==> src/rtl/uart_pkg.sv <==
// Shared UART definitions: receiver FSM states, line-level bit constants and the parity helper.
package uart_pkg;

    typedef enum logic [2:0] {
        IDLE,
        START,
        DATA,
        PARITY,
        STOP
    } uart_state_e;

    localparam logic START_BIT = 1'b0;
    localparam logic STOP_BIT  = 1'b1;
    localparam logic PAR_ODD   = 1'b1;
    localparam logic PAR_EVEN  = 1'b0;

    // Parity bit that a transmitter appends for the given byte and parity type.
    function automatic logic calc_parity(input logic [7:0] data, input logic par_typ);
        return (par_typ == PAR_ODD) ? ~^data : ^data;
    endfunction

endpackage

==> src/rtl/uart_rx_sampler.sv <==
// Per-bit sample counter with 3-sample majority vote around mid-bit.
// bit_value is valid in the decision cycle; no backpressure.
module uart_rx_sampler #(
    parameter int OVERSAMPLE = 8
) (
    input  logic CLK,
    input  logic RST,
    input  logic rx,
    input  logic start,
    input  logic run,
    output logic bit_value,
    output logic decision,
    output logic bit_done
);

    localparam int CNT_W = $clog2(OVERSAMPLE);
    localparam logic [CNT_W-1:0] S_A    = CNT_W'(OVERSAMPLE/2 - 1);
    localparam logic [CNT_W-1:0] S_B    = CNT_W'(OVERSAMPLE/2);
    localparam logic [CNT_W-1:0] S_DEC  = CNT_W'(OVERSAMPLE/2 + 1);
    localparam logic [CNT_W-1:0] S_LAST = CNT_W'(OVERSAMPLE - 1);

    logic [CNT_W-1:0] s_q, s_d;
    logic [1:0]       samp_q, samp_d;

    always_comb begin
        s_d    = '0;
        samp_d = samp_q;
        // The start-detect cycle is s=0 of the start bit, so the first running cycle is s=1.
        if (start) begin
            s_d = CNT_W'(1);
        end else if (run) begin
            s_d = (s_q == S_LAST) ? '0 : s_q + CNT_W'(1);
        end
        if (run && s_q == S_A) samp_d[0] = rx;
        if (run && s_q == S_B) samp_d[1] = rx;
    end

    always_ff @(posedge CLK) begin
        if (RST) begin
            s_q    <= '0;
            samp_q <= '0;
        end else begin
            s_q    <= s_d;
            samp_q <= samp_d;
        end
    end

    assign decision  = run && (s_q == S_DEC);
    assign bit_done  = run && (s_q == S_LAST);
    assign bit_value = (samp_q[0] & samp_q[1]) | (samp_q[0] & rx) | (samp_q[1] & rx);

endmodule

==> src/rtl/uart_rx.sv <==
// UART receiver: start/8 data/optional parity/stop, strobes one cycle after the stop decision.
// No backpressure; UART_RX_SYNC_EN adds a 2-flop input synchronizer (+2 cycles latency).
module uart_rx
    import uart_pkg::*;
#(
    parameter int OVERSAMPLE = 8,
    parameter int DATA_WIDTH = 8
) (
    input  logic                  CLK,
    input  logic                  RST,
    input  logic                  RX_IN,
    input  logic                  PAR_EN,
    input  logic                  PAR_TYP,
    output logic [DATA_WIDTH-1:0] P_DATA,
    output logic                  DATA_VALID,
    output logic                  PAR_ERR,
    output logic                  STP_ERR,
    output logic                  Busy
);

    localparam int BC_W = $clog2(DATA_WIDTH);
    localparam logic [BC_W-1:0] LAST_BIT = BC_W'(DATA_WIDTH - 1);

    logic rx_s;

`ifdef UART_RX_SYNC_EN
    logic [1:0] sync_q, sync_d;

    always_comb sync_d = {sync_q[0], RX_IN};

    always_ff @(posedge CLK) begin
        if (RST) sync_q <= 2'b11;
        else     sync_q <= sync_d;
    end

    assign rx_s = sync_q[1];
`else
    assign rx_s = RX_IN;
`endif

    uart_state_e           state_q, state_d;
    logic [BC_W-1:0]       bit_cnt_q, bit_cnt_d;
    logic [DATA_WIDTH-1:0] shreg_q, shreg_d;
    logic [DATA_WIDTH-1:0] p_data_q, p_data_d;
    logic                  par_en_q, par_en_d;
    logic                  par_typ_q, par_typ_d;
    logic                  par_bad_q, par_bad_d;
    logic                  armed_q, armed_d;
    logic                  valid_q, valid_d;
    logic                  par_err_q, par_err_d;
    logic                  stp_err_q, stp_err_d;
    logic                  start_det, run;
    logic                  bit_value, decision, bit_done;

    assign run = (state_q != IDLE);

    uart_rx_sampler #(.OVERSAMPLE(OVERSAMPLE)) u_sampler (
        .CLK       (CLK),
        .RST       (RST),
        .rx        (rx_s),
        .start     (start_det),
        .run       (run),
        .bit_value (bit_value),
        .decision  (decision),
        .bit_done  (bit_done)
    );

    always_comb begin
        state_d   = state_q;
        bit_cnt_d = bit_cnt_q;
        shreg_d   = shreg_q;
        p_data_d  = p_data_q;
        par_en_d  = par_en_q;
        par_typ_d = par_typ_q;
        par_bad_d = par_bad_q;
        armed_d   = armed_q | rx_s;
        valid_d   = 1'b0;
        par_err_d = 1'b0;
        stp_err_d = 1'b0;
        start_det = 1'b0;
        unique case (state_q)
            IDLE: begin
                if (armed_q && rx_s == START_BIT) begin
                    start_det = 1'b1;
                    state_d   = START;
                    par_en_d  = PAR_EN;
                    par_typ_d = PAR_TYP;
                    par_bad_d = 1'b0;
                    bit_cnt_d = '0;
                end
            end
            START: begin
                if (decision && bit_value != START_BIT) state_d = IDLE;
                else if (bit_done)                      state_d = DATA;
            end
            DATA: begin
                if (decision) shreg_d = {bit_value, shreg_q[DATA_WIDTH-1:1]};
                if (bit_done) begin
                    if (bit_cnt_q == LAST_BIT) state_d = par_en_q ? PARITY : STOP;
                    else                       bit_cnt_d = bit_cnt_q + BC_W'(1);
                end
            end
            PARITY: begin
                if (decision && bit_value != calc_parity(shreg_q, par_typ_q)) par_bad_d = 1'b1;
                if (bit_done) state_d = STOP;
            end
            STOP: begin
                // Leave at mid-stop so a following start edge is never missed.
                if (decision) begin
                    state_d   = IDLE;
                    par_err_d = par_bad_q;
                    if (bit_value == STOP_BIT && !par_bad_q) begin
                        p_data_d = shreg_q;
                        valid_d  = 1'b1;
                    end
                    if (bit_value != STOP_BIT) begin
                        stp_err_d = 1'b1;
                        armed_d   = 1'b0;
                    end
                end
            end
            default: state_d = IDLE;
        endcase
    end

    always_ff @(posedge CLK) begin
        if (RST) begin
            state_q   <= IDLE;
            bit_cnt_q <= '0;
            shreg_q   <= '0;
            p_data_q  <= '0;
            par_en_q  <= 1'b0;
            par_typ_q <= 1'b0;
            par_bad_q <= 1'b0;
            armed_q   <= 1'b0;
            valid_q   <= 1'b0;
            par_err_q <= 1'b0;
            stp_err_q <= 1'b0;
        end else begin
            state_q   <= state_d;
            bit_cnt_q <= bit_cnt_d;
            shreg_q   <= shreg_d;
            p_data_q  <= p_data_d;
            par_en_q  <= par_en_d;
            par_typ_q <= par_typ_d;
            par_bad_q <= par_bad_d;
            armed_q   <= armed_d;
            valid_q   <= valid_d;
            par_err_q <= par_err_d;
            stp_err_q <= stp_err_d;
        end
    end

    assign P_DATA     = p_data_q;
    assign DATA_VALID = valid_q;
    assign PAR_ERR    = par_err_q;
    assign STP_ERR    = stp_err_q;
    assign Busy       = run;

endmodule

==> config.mk <==
export PLATFORM = ihp-sg13g2
export DESIGN_NAME = uart_rx
export DESIGN_NICKNAME = d
export VERILOG_FILES = /design/src/rtl/uart_pkg.sv /design/src/rtl/uart_rx_sampler.sv /design/src/rtl/uart_rx.sv
export SDC_FILE = /design/constraint.sdc
export NUM_CORES = 1
export LEC_CHECK = 0
export BUFFER_PORTS_ARGS = -buffer_cell sg13g2_buf_2
export CAP_MARGIN = 5
export CORE_ASPECT_RATIO = 1.5
export CORE_MARGIN = 20
export CORE_UTILIZATION = 50
export DETAILED_ROUTE_END_ITERATION = 7
export PLACE_DENSITY_LB_ADDON = 0.12
export SETUP_SLACK_MARGIN = 0.15
export SYNTH_ARGS = -nofsm -noshare
export SYNTH_HDL_FRONTEND = slang
export SYNTH_HIERARCHICAL = 1
export SYNTH_SLANG_ARGS = --single-unit
export TNS_END_PERCENT = 1
==> constraint.sdc <==
create_clock -name CLK -period 3.2 [get_ports CLK]
set_clock_uncertainty 0.1 [all_clocks]
set_input_delay 0.8 -clock CLK [delete_from_list [all_inputs] [get_ports CLK]]
set_output_delay 0.8 -clock CLK [all_outputs]
set_load 0.01 [all_outputs]
Word-level counts from Yosys, hierarchy flattened
Cells that the tools add are included.
- register bits after elaboration: 34
- word-level logic and storage cells: 95
- memories: 0
- RAM bits: 0
- input port bits: 5
- latch bits: 0
- memory bits (read-only): 0
- multiply operators: 0
- reductions and logical operators: 23
- equal/unequal tests: 18
- shifts and indexed selects: 0
- divide/modulo/power cells: 0
- magnitude comparators: 0
- mux-type cells: 27
- bitwise logic cells: 10
- add/subtract/negate cells: 2
- operator list (operator ; number):
    two-way mux 3 bit ; 11
    == test 3 bit, second input constant ; 5
    one-hot mux 3 bit (5 select lines) ; 1
    != test 2 bit, second input constant ; 7
    two-way mux 1 bit ; 13
    == test 3 x 2 -> 1 bit, second input constant ; 3
    logical AND 1 bit ; 8
    XNOR reduction 8 bit ; 1
    parity 8 bit ; 1
    adder 3 x 1 -> 3 bit, second input constant ; 2
    one-hot mux 3 bit (2 select lines) ; 1
    AND reduction 3 bit ; 2
    AND reduction 6 bit ; 1
    NOT 1 bit ; 4
    AND reduction 2 bit ; 2
    AND reduction 4 bit ; 1
    nonzero test 2 bit ; 2
    OR reduction 4 bit ; 1
    AND 1 bit ; 3
    == test 3 x 1 -> 1 bit, second input constant ; 1
    logical NOT 3 bit ; 1
    != test 3 bit, second input constant ; 1
    bitwise OR 1 bit ; 3
    nonzero test 3 bit ; 1
    other kinds (4) ; 4

Longest topological paths before layout
Gate-level depths: netlist of the first run.
- depth after elaboration: 7
- depth in mapped cells: 10

Hierarchy
Netlist of the first run, hierarchy kept.
- by module, submodules not included (module ; cells an instance ; area each (um^2) ; instances ; sequential area each (um^2)):
    uart_rx ; 156 ; 2672.6 ; 1 ; 1420.7
    uart_rx_sampler ; 29 ; 493.5 ; 1 ; 244.9

Least setup slack after synthesis of the first run
Ideal clock, no wire load.
- path kind: input -> register
- start: in RX_IN
- end: reg par_bad_q
- setup time: 0.117 ns
- stages on the path: 7
- data required time: 2.983 ns
- arrival time: 1.583 ns
- buffers on the path: 0
- setup slack: 1.401 ns
- cell sequence: a21oi_1 nor2_1 xnor2_1 xnor2_1 xnor2_1 mux2_1 nand2_1
- longest elaborated chain between the ends: 7
- RTL lines (item ; RTL line ; source):
    start, declared ; uart_rx.sv:11 ; input logic RX_IN,
    AND 1 bit ; uart_rx_sampler.sv:50 ; assign bit_value = (samp_q[0] & samp_q[1]) | (samp_q[0] & rx) | (samp_q[1] & rx);
    bitwise OR 1 bit ; uart_rx_sampler.sv:50 ;
    bitwise OR 1 bit (*) ; uart_rx_sampler.sv:50 ;
    via bit_value ; uart_rx.sv:53 ; logic bit_value, decision, bit_done;
    != test 1 bit (*) ; uart_rx.sv:104 ; if (decision && bit_value != calc_parity(shreg_q, par_typ_q)) par_bad_d = 1'b1;
    logical AND 1 bit (*) ; uart_rx.sv:104 ;
    != test 2 bit (no line) (*) ; -- ;
    AND reduction 3 bit (no line) (*) ; -- ;
    end signal, assigned ; uart_rx.sv:146 ; par_bad_q <= par_bad_d;
    end, declared ; uart_rx.sv:47 ; logic par_bad_q, par_bad_d;
The timed path passes the listed nets; every way through them passes the cells marked *.
A chain may end at the register's enable or synchronous reset.

Final worst setup path of the first run
- start: reg state_q[0]
- end: reg p_data_q[0], in the netlist P_DATA[0]
- longest elaborated chain between the ends: 3
- RTL lines (item ; RTL line ; source):
    start, declared ; uart_rx.sv:41 ; uart_state_e state_q, state_d;
    start signal, assigned ; uart_rx.sv:140 ; state_q <= state_d;
    nonzero test 3 bit ; uart_rx.sv:55 ; assign run = (state_q != IDLE);
    logical AND 1 bit ; uart_rx_sampler.sv:48 ; assign decision = run && (s_q == S_DEC);
    via decision ; uart_rx.sv:53 ;
    AND reduction 3 bit (no line) ; -- ;
    end signal, assigned ; uart_rx.sv:143 ; p_data_q <= p_data_d;
    end, declared ; uart_rx.sv:44 ; logic [DATA_WIDTH-1:0] p_data_q, p_data_d;
The timed path passes the listed nets, and every way through them passes these cells.

==> impl_results.md, run 1 <==
- Status: complete, no violations
- Horiz. Die Dim: 105.0 um
- Crit path time final: 1.996 ns
- Mean post-synth cell area: 17.11 um2
- Global route total overflow: 0
- Top Ports: 17
- Row count: 25
- Fmax: 0.5009 GHz
- Slew Limit Fails: 0
- Clock network fraction of design power: 0.253
- Die Height: 137.5 um
- Core area: 0.006124 mm2
- Metal3 wire length: 1757 um
- DRT Pass-1 Iters: 4
- Pwr per Cell Area: 224.4 mW/mm2
- Metal2 wire length: 2999 um
- # port buffers: 16
- Largest net degree at the start of global routing: 9
- Root buffer cell: buf_4
- WL/cell: 19.82 um
- Initial core utilization: 0.5170
- Final WS setup: 1.204 ns
- Worst min-delay path category: register to register
- Initial antenna violation count: 0
- Total track usage: 0.05309
- Min-Delay Endpoint: par_bad_q
- Final-report hold violation count: 0
- Post-cts resize count: 0
- Flop pwr share: 0.704
- Post-CTS Setup Bufs: 0
- Switching share of power: 0.1571
- 1st-iter DRT viols: a little under 80
- NumNets Final: 250
- Hold buffer count at CTS: 0
- Internal power: 0.0006997 W
- Routability Congestion: 0.4704
- RSZ-0062 raised after global routing: false
- Top_reg_cell synth: dfrbpq_1
- TritonCTS clock tree: done
- Total negative slack: 0 ns
- CTS max path bufs: 2
- RR Startpoint: state_q[0]
- CTS H-Tree Depth: 3
- Netlist cell types: 26
- R2r endpoint: P_DATA[0]
- Fillers: 340
- Hold path cells: 2
- Max cap viols: 0
- Total Wirelength: 4934 um
- Mapped cell area: 0.003166 mm2
- Worst setup path class: register to register
- Worst-Skew Late Latency: 0.23 ns
- CTS buffer count: 9
- # placed instances: 234
- Final Cycle Share: 0.6239
- Max-fanout violation count: 0
- FF-to-FF path depth: 9
- Detailed Place HPWL: slightly below 4000 um
- Seq/Total Area, Yosys: 0.5261
- Max_slew headroom: 0.8904
- Share of layout cells above drive strength 1: 0.1245
- First-pass GRT wire length: between 8000 and 9000 um
- Vias: 1353
- Cell count after synthesis: 185
- # DRC: 0
- Seq cells post-synth: 34
- Routed wl Metal4: 177 um
- Tap Count: 0
- Hold path startpoint: par_bad_q
- Crit. End Element: register
- Number of global-route vias before repair: 1326
- Top post-synthesis cells by area: dfrbpq_1, a21oi_1, mux2_1
- Worst slew pin tran: 0.2748 ns
- Reg2Reg Setup Slack: 1.20 ns
- Max FO, Critical Path: 8
- Critical path arrival: between 1.5 and 2 ns
- Vias/cell: 5.434
- Die area: 0.01443 mm2
- Worst VDD drop: ~1800 uV
- Final std cells w/o fill: 249
- Pre-CTS setup slack: 1.120 ns
- Clock slew at reported path FFs: about 0.040 ns
- Switch Pwr: approximately 0.00013 W
- Comb power frac: 0.042
- Synth area leader: dfrbpq_1
- Synth top area share: 0.5261
- Pleak: 163.5 nW
- Required @ worst endpoint: 3.20 ns
- Total number of yosys warnings: 4
- Syn-to-layout area delta: 16.85%
- Num Clock Sinks: 34
- # diodes: 0
- CP Launch Type: register
- Setup violations, final: 0
- Final ANT Viol Nets: 0
- Crit path launch: state_q[0]
==> area by class of cell <==
cell class | count | area, um2 | share of cell area
Clock buffer | 9 | 130.6 | 0.03531
Clock inverter | 6 | 32.66 | 0.008828
Inverter | 10 | 54.43 | 0.01471
Multi-Input combinational cell | 133 | 1374 | 0.3713
Sequential cell | 34 | 1666 | 0.4502
Tie cell | 34 | 246.8 | 0.06670
Timing Repair Buffer | 23 | 196.0 | 0.05297
==> power by group through the flow <==
| stage | logic, W | clock network (W) | registers [W] |
|---|---|---|---|
| 5_1_grt | 0.0000400 | 0.000236 | 0.000584 |
| 2_1_floorplan | 0.0000273 | 0 | 0.000589 |
| 3_3_place_gp | 0.0000335 | 0 | 0.000591 |
| 6_report | 0.0000352 | 0.000210 | 0.000585 |
| 4_1_cts | 0.0000345 | 0.000217 | 0.000584 |
| 3_5_place_dp | 0.0000341 | 0 | 0.000591 |
==> worst max-delay path, stage by stage, from the launching register on <==
cell	delay, ns
dfrbpq_1	0.28
nor3_1	0.14
inv_1	0.12
nand2_2	0.09
nor3_1	0.24
nand3_1	0.23
nand3b_1	0.18
buf_1	0.21
mux2_1	0.18
nor2b_1	0.10
==> sequential cells by signal, summed over array words and instances (netlist names), 2 cells and up <==
name	count
u_sampler/samp_q	2
u_sampler/s_q	3
state_q	3
P_DATA	8
bit_cnt_q	3
shreg_q	8
==> kinds of logic (layout without fill, tap and decap cells) <==
logic type	after synthesis	count (layout)	share of synthesized area
other cells	2	34	0.004585
simple gates	81	81	0.2298
compound gates	31	31	0.09512
mux	11	11	0.06304
xor+xnor	10	10	0.04585
flops	34	34	0.5261
buf+inv	16	48	0.03553
==> metal layers <==
metal / part of all wire / track usage / vias up
Metal5: 0 / 0 / -
Metal4: 0.036 / 0 / 0
Metal3: 0.36 / 0.06804 / 44
Metal2: 0.61 / 0.1548 / 572
Metal1: - / - / 737
==> stage by stage <==
step | cell area, um2 | total power [W] | hold slack [ns] | util
after detailed placement | 3536 | 0.0006254 | 0.1835 | 0.5775
after CTS | 3700 | 0.0008358 | 0.1961 | 0.6041
after global placement | 3536 | 0.0006247 | 0.1823 | 0.5775
after global routing | 3700 | 0.0008604 | 0.2198 | 0.6041
after floorplan | 3398 | 0.0006164 | 0.1659 | -
final | 3700 | 0.0008302 | 0.1940 | 0.6041
==> layout by cell type (no fill, tap or decap), types with 2 or more instances in the layout <==
master	instances
a21o_1	2
a21oi_1	22
a221oi_1	2
and2_1	5
buf_1	7
buf_2	16
buf_4	9
dfrbpq_1	34
inv_1	16
mux2_1	11
nand2_1	17
nand2_2	2
nand2b_1	9
nand3_1	7
nand3b_1	3
nor2_1	11
nor2b_1	13
nor3_1	8
nor3_2	3
o21ai_1	4
tiehi	34
xnor2_1	9
==> how the worst max path moves through the flow <==
stage / end / slack, ns / cells after the start
detailed placement: P_DATA[1] / 1.12 / 7
global route: P_DATA[1] / 1.03 / 9
floorplan: par_bad_q / 1.40 / 7
finish: P_DATA[0] / 1.20 / 9
CTS: P_DATA[1] / 1.19 / 9
global placement: P_DATA[0] / 1.20 / 7
==> cells in the mapped netlist, types with 3 or more instances <==
cell type / number
nand2b_1: 9
nor2b_1: 13
xnor2_1: 9
and2_1: 5
nand3b_1: 3
nor3_1: 8
o21ai_1: 4
a21oi_1: 22
nand2_1: 17
dfrbpq_1: 34
nand3_1: 7
mux2_1: 11
nor3_2: 3
buf_1: 4
inv_1: 10
nor2_1: 11
(Power assumes the default switching activity.)
==> run 2, diff against run 1 <==
- ABC_AREA: not set -> 1
- clock period: 3.2 -> 1.7 ns (I/O delays scaled with it)
==> run 2 against run 1 <==
Utilization rose by 1.5 points. Cell count rose by 12%. Sequential cell count is the same. Clock-buffer cell count is the same. Critical endpoint is now Busy. Die area rose by 0.45%. Highest routed layer is now Metal5. Global-route usage fell by 0.16 points.
==> impl_results.md, run 2 <==
- Internal power: 0.001406 W (+100%)
- RR Startpoint: state_q[1]
- Most common cell in the synthesized netlist: dfrbpq_1
- Largest stage delay on the critical path: 0.23 ns (-0.05 ns)
- Final ANT Viol Nets: 0 (unchanged)
- Cell count after synthesis: 210 (+14%)
- Worst setup path class: register to output port
- Largest net degree at the start of global routing: 9 (unchanged)
- Status: complete, no violations
- Final Cycle Share: 0.8583
- Final Cell Area: 0.003790 mm2 (+2.5%)
- Setup violations, final: 0 (unchanged)
- Mean post-synth cell area: 15.18 um2 (-11%)
- Critical path arrival: 0.93 ns (-1.06 ns)
- Required @ worst endpoint: 1.17 ns (-2.03 ns)
- Max cap viols: 0 (unchanged)
- Top Ports: 17 (unchanged)
- Core area: 0.006124 mm2 (unchanged)
- Initial antenna violation count: 0 (unchanged)
- Clock slew at reported path FFs: 0.04 ns (about the same)
- Synth top area share: 0.5225 (-0.003599)
- Worst VDD drop: 2900 uV (+65%)
- # DRC: 0 (unchanged)
- Die area: 0.01450 mm2 (+0.45%)
- Buf/Inv on CP: 3 (+1)
- Total negative slack: 0 ns (unchanged)
- CP top delay family: buffers and inverters
- Seq/Total Area, Yosys: 0.5225 (-0.003599)
- # port buffers: 16 (unchanged)
- Global route total overflow: 0 (unchanged)
- Clock network fraction of design power: 0.225 (-0.028)
- Horiz. Die Dim: 105.2 um (+0.21%)
- Max_slew headroom: 0.9195 (+0.02906)
- Switch Pwr: 0.0003554 W (+170%)
- WL/cell: 16.86 um (-15%)
- Vias/cell: 4.975 (-8.4%)
- Total track usage: 0.05150 (-0.001589)
- Initial core utilization: 0.5206 (+0.003556)
- Worst slew pin tran: 0.2019 ns (-0.07286 ns)
- Total Wirelength: 4720 um (-4.3%)
- Comb power frac: 0.125 (+0.083)
- Total number of yosys warnings: 4 (unchanged)
- 1st-iter DRT viols: 85 (+10%)
- CTS max path bufs: 2 (unchanged)
- Crit. End Element: output port
- Row count: 25 (unchanged)
- Commonest non-fill, non-tap cell in the layout: inv_1
- CP Launch Type: register
- Placed Area: 0.003596 mm2 (+1.7%)
- CTS buffer count: 9 (unchanged)
- Fmax: 0.6853 GHz
- Worst-Skew Late Latency: 0.22 ns (about the same)
- Hold path startpoint: P_DATA[7]
- RSZ-0062 raised after global routing: false
- Seq cells post-synth: 34 (unchanged)
- Worst min-delay path category: register to register
- Max FO, Critical Path: 7 (-1)
- Final-report hold violation count: 0 (unchanged)
- Sequence of cells on the critical path: nor3_1 > inv_1 > buf_1 > buf_2
- Number of global-route vias before repair: 1412 (+6.5%)
- Crit path launch: state_q[1]
- Netlist cell types: 24 (-7.7%)
- Root buffer cell: buf_4
- First-pass GRT wire length: 7999 um (-0.71%)
- Most frequent cells in the layout: inv_1, dfrbpq_1, tiehi
- Vias: 1393 (+3.0%)
- Total power: 0.001761 W (+110%)
- Most frequent cells after synthesis: dfrbpq_1, inv_1, a21oi_1, o21ai_1, nand2_1
- Synth area leader: dfrbpq_1
- Mapped cell area: 0.003188 mm2 (+0.69%)
- Top post-synthesis cells by area: dfrbpq_1, a21oi_1, o21ai_1
- Pleak: 158.6 nW (-3.0%)
- NumNets Final: 281 (+12%)
- CTS H-Tree Depth: 3 (unchanged)
- Crit path time final: 1.459 ns
- Top_reg_cell synth: dfrbpq_1
- TritonCTS clock tree: done
- Hold buffer count at CTS: 0 (unchanged)
- Detailed Place HPWL: 3582 um (-8.1%)
- Die Height: 137.8 um (+0.24%)
- DRT Pass-1 Iters: 4 (unchanged)
- Share of layout cells above drive strength 1: 0.1679 (+0.04336)
- Slew Limit Fails: 0 (unchanged)
- Max-fanout violation count: 0 (unchanged)
- Flop pwr share: 0.651 (-0.053)
- Pwr per Cell Area: 464.7 mW/mm2 (+110%)
- Tap Count: 0 (unchanged)
- # diodes: 0 (unchanged)
- Num Clock Sinks: 34 (unchanged)
- Switching share of power: 0.2017 (+0.04467)
- Syn-to-layout area delta: 18.90%
- Slowest cell on crit path: dfrbpq_1
- Routability Congestion: 0.4806 (+2.2%)
## run 2: stage by stage
step                setup slack (ns)  std cells  hold slack [ns]    util
floorplan                     0.1822        242           0.1650       -
global placement              0.1513        263           0.1753  0.5873
detailed placement            0.1151        263           0.1785  0.5873
CTS                           0.1696        278           0.1903  0.6139
global route                  0.1503        280           0.2032  0.6190
finish                        0.2409        280           0.1849  0.6190
## run 2: tightest hold or removal path, cell delays in order, from the launching register on
cell      delay [ns]
dfrbpq_1        0.18
inv_1           0.03
a21oi_1         0.05
## run 2: final timing paths
path / to / slack [ns] / cells past startpoint
setup / recovery: Busy / 0.24 / 4
hold / removal: P_DATA[7] / 0.18 / 2
setup reg to reg: shreg_q[0] / 0.31 / 9
hold reg to reg: P_DATA[7] / 0.18 / 2
## run 2: power by group through the flow
stage	Sequential, W	Combinational [W]	Clock, W
finish	0.00115	0.000220	0.000396
global route	0.00115	0.000249	0.000445
CTS	0.00115	0.000216	0.000413
detailed placement	0.00116	0.000214	0
global placement	0.00116	0.000214	0
floorplan	0.00115	0.000157	0
## run 2: cell families (layout without fill, tap and decap cells)
group,count (synthesis),count (layout),share of synthesized area
simple gates,66,66,0.1833
compound gates,55,55,0.1577
buf+inv,42,80,0.08196
flops,34,34,0.5225
xor+xnor,11,11,0.05009
other cells,2,34,0.004553
## run 2: timing repair
action                                  in CTS  in global routing
setup buffers                                0                  2
endpoints found under the setup margin       0                 20
resized for setup                            0                  2
## run 2: routing by layer
metal / GRT usage / up-vias / routed length (um)
Metal1: - / 800 / -
Metal5: 0 / - / 7
Metal4: 0.001657 / 2 / 136
Metal3: 0.06753 / 32 / 1653
Metal2: 0.1465 / 559 / 2923
## run 2: cell type report
class,count,area (um2)
clock buffers,9,130.6
clock inverters,6,32.66
fillers,342,2333
inverters,36,201.4
multi-input cells,132,1261
flip-flops and latches,34,1666
tie cells,34,246.8
repair buffers,29,252.2
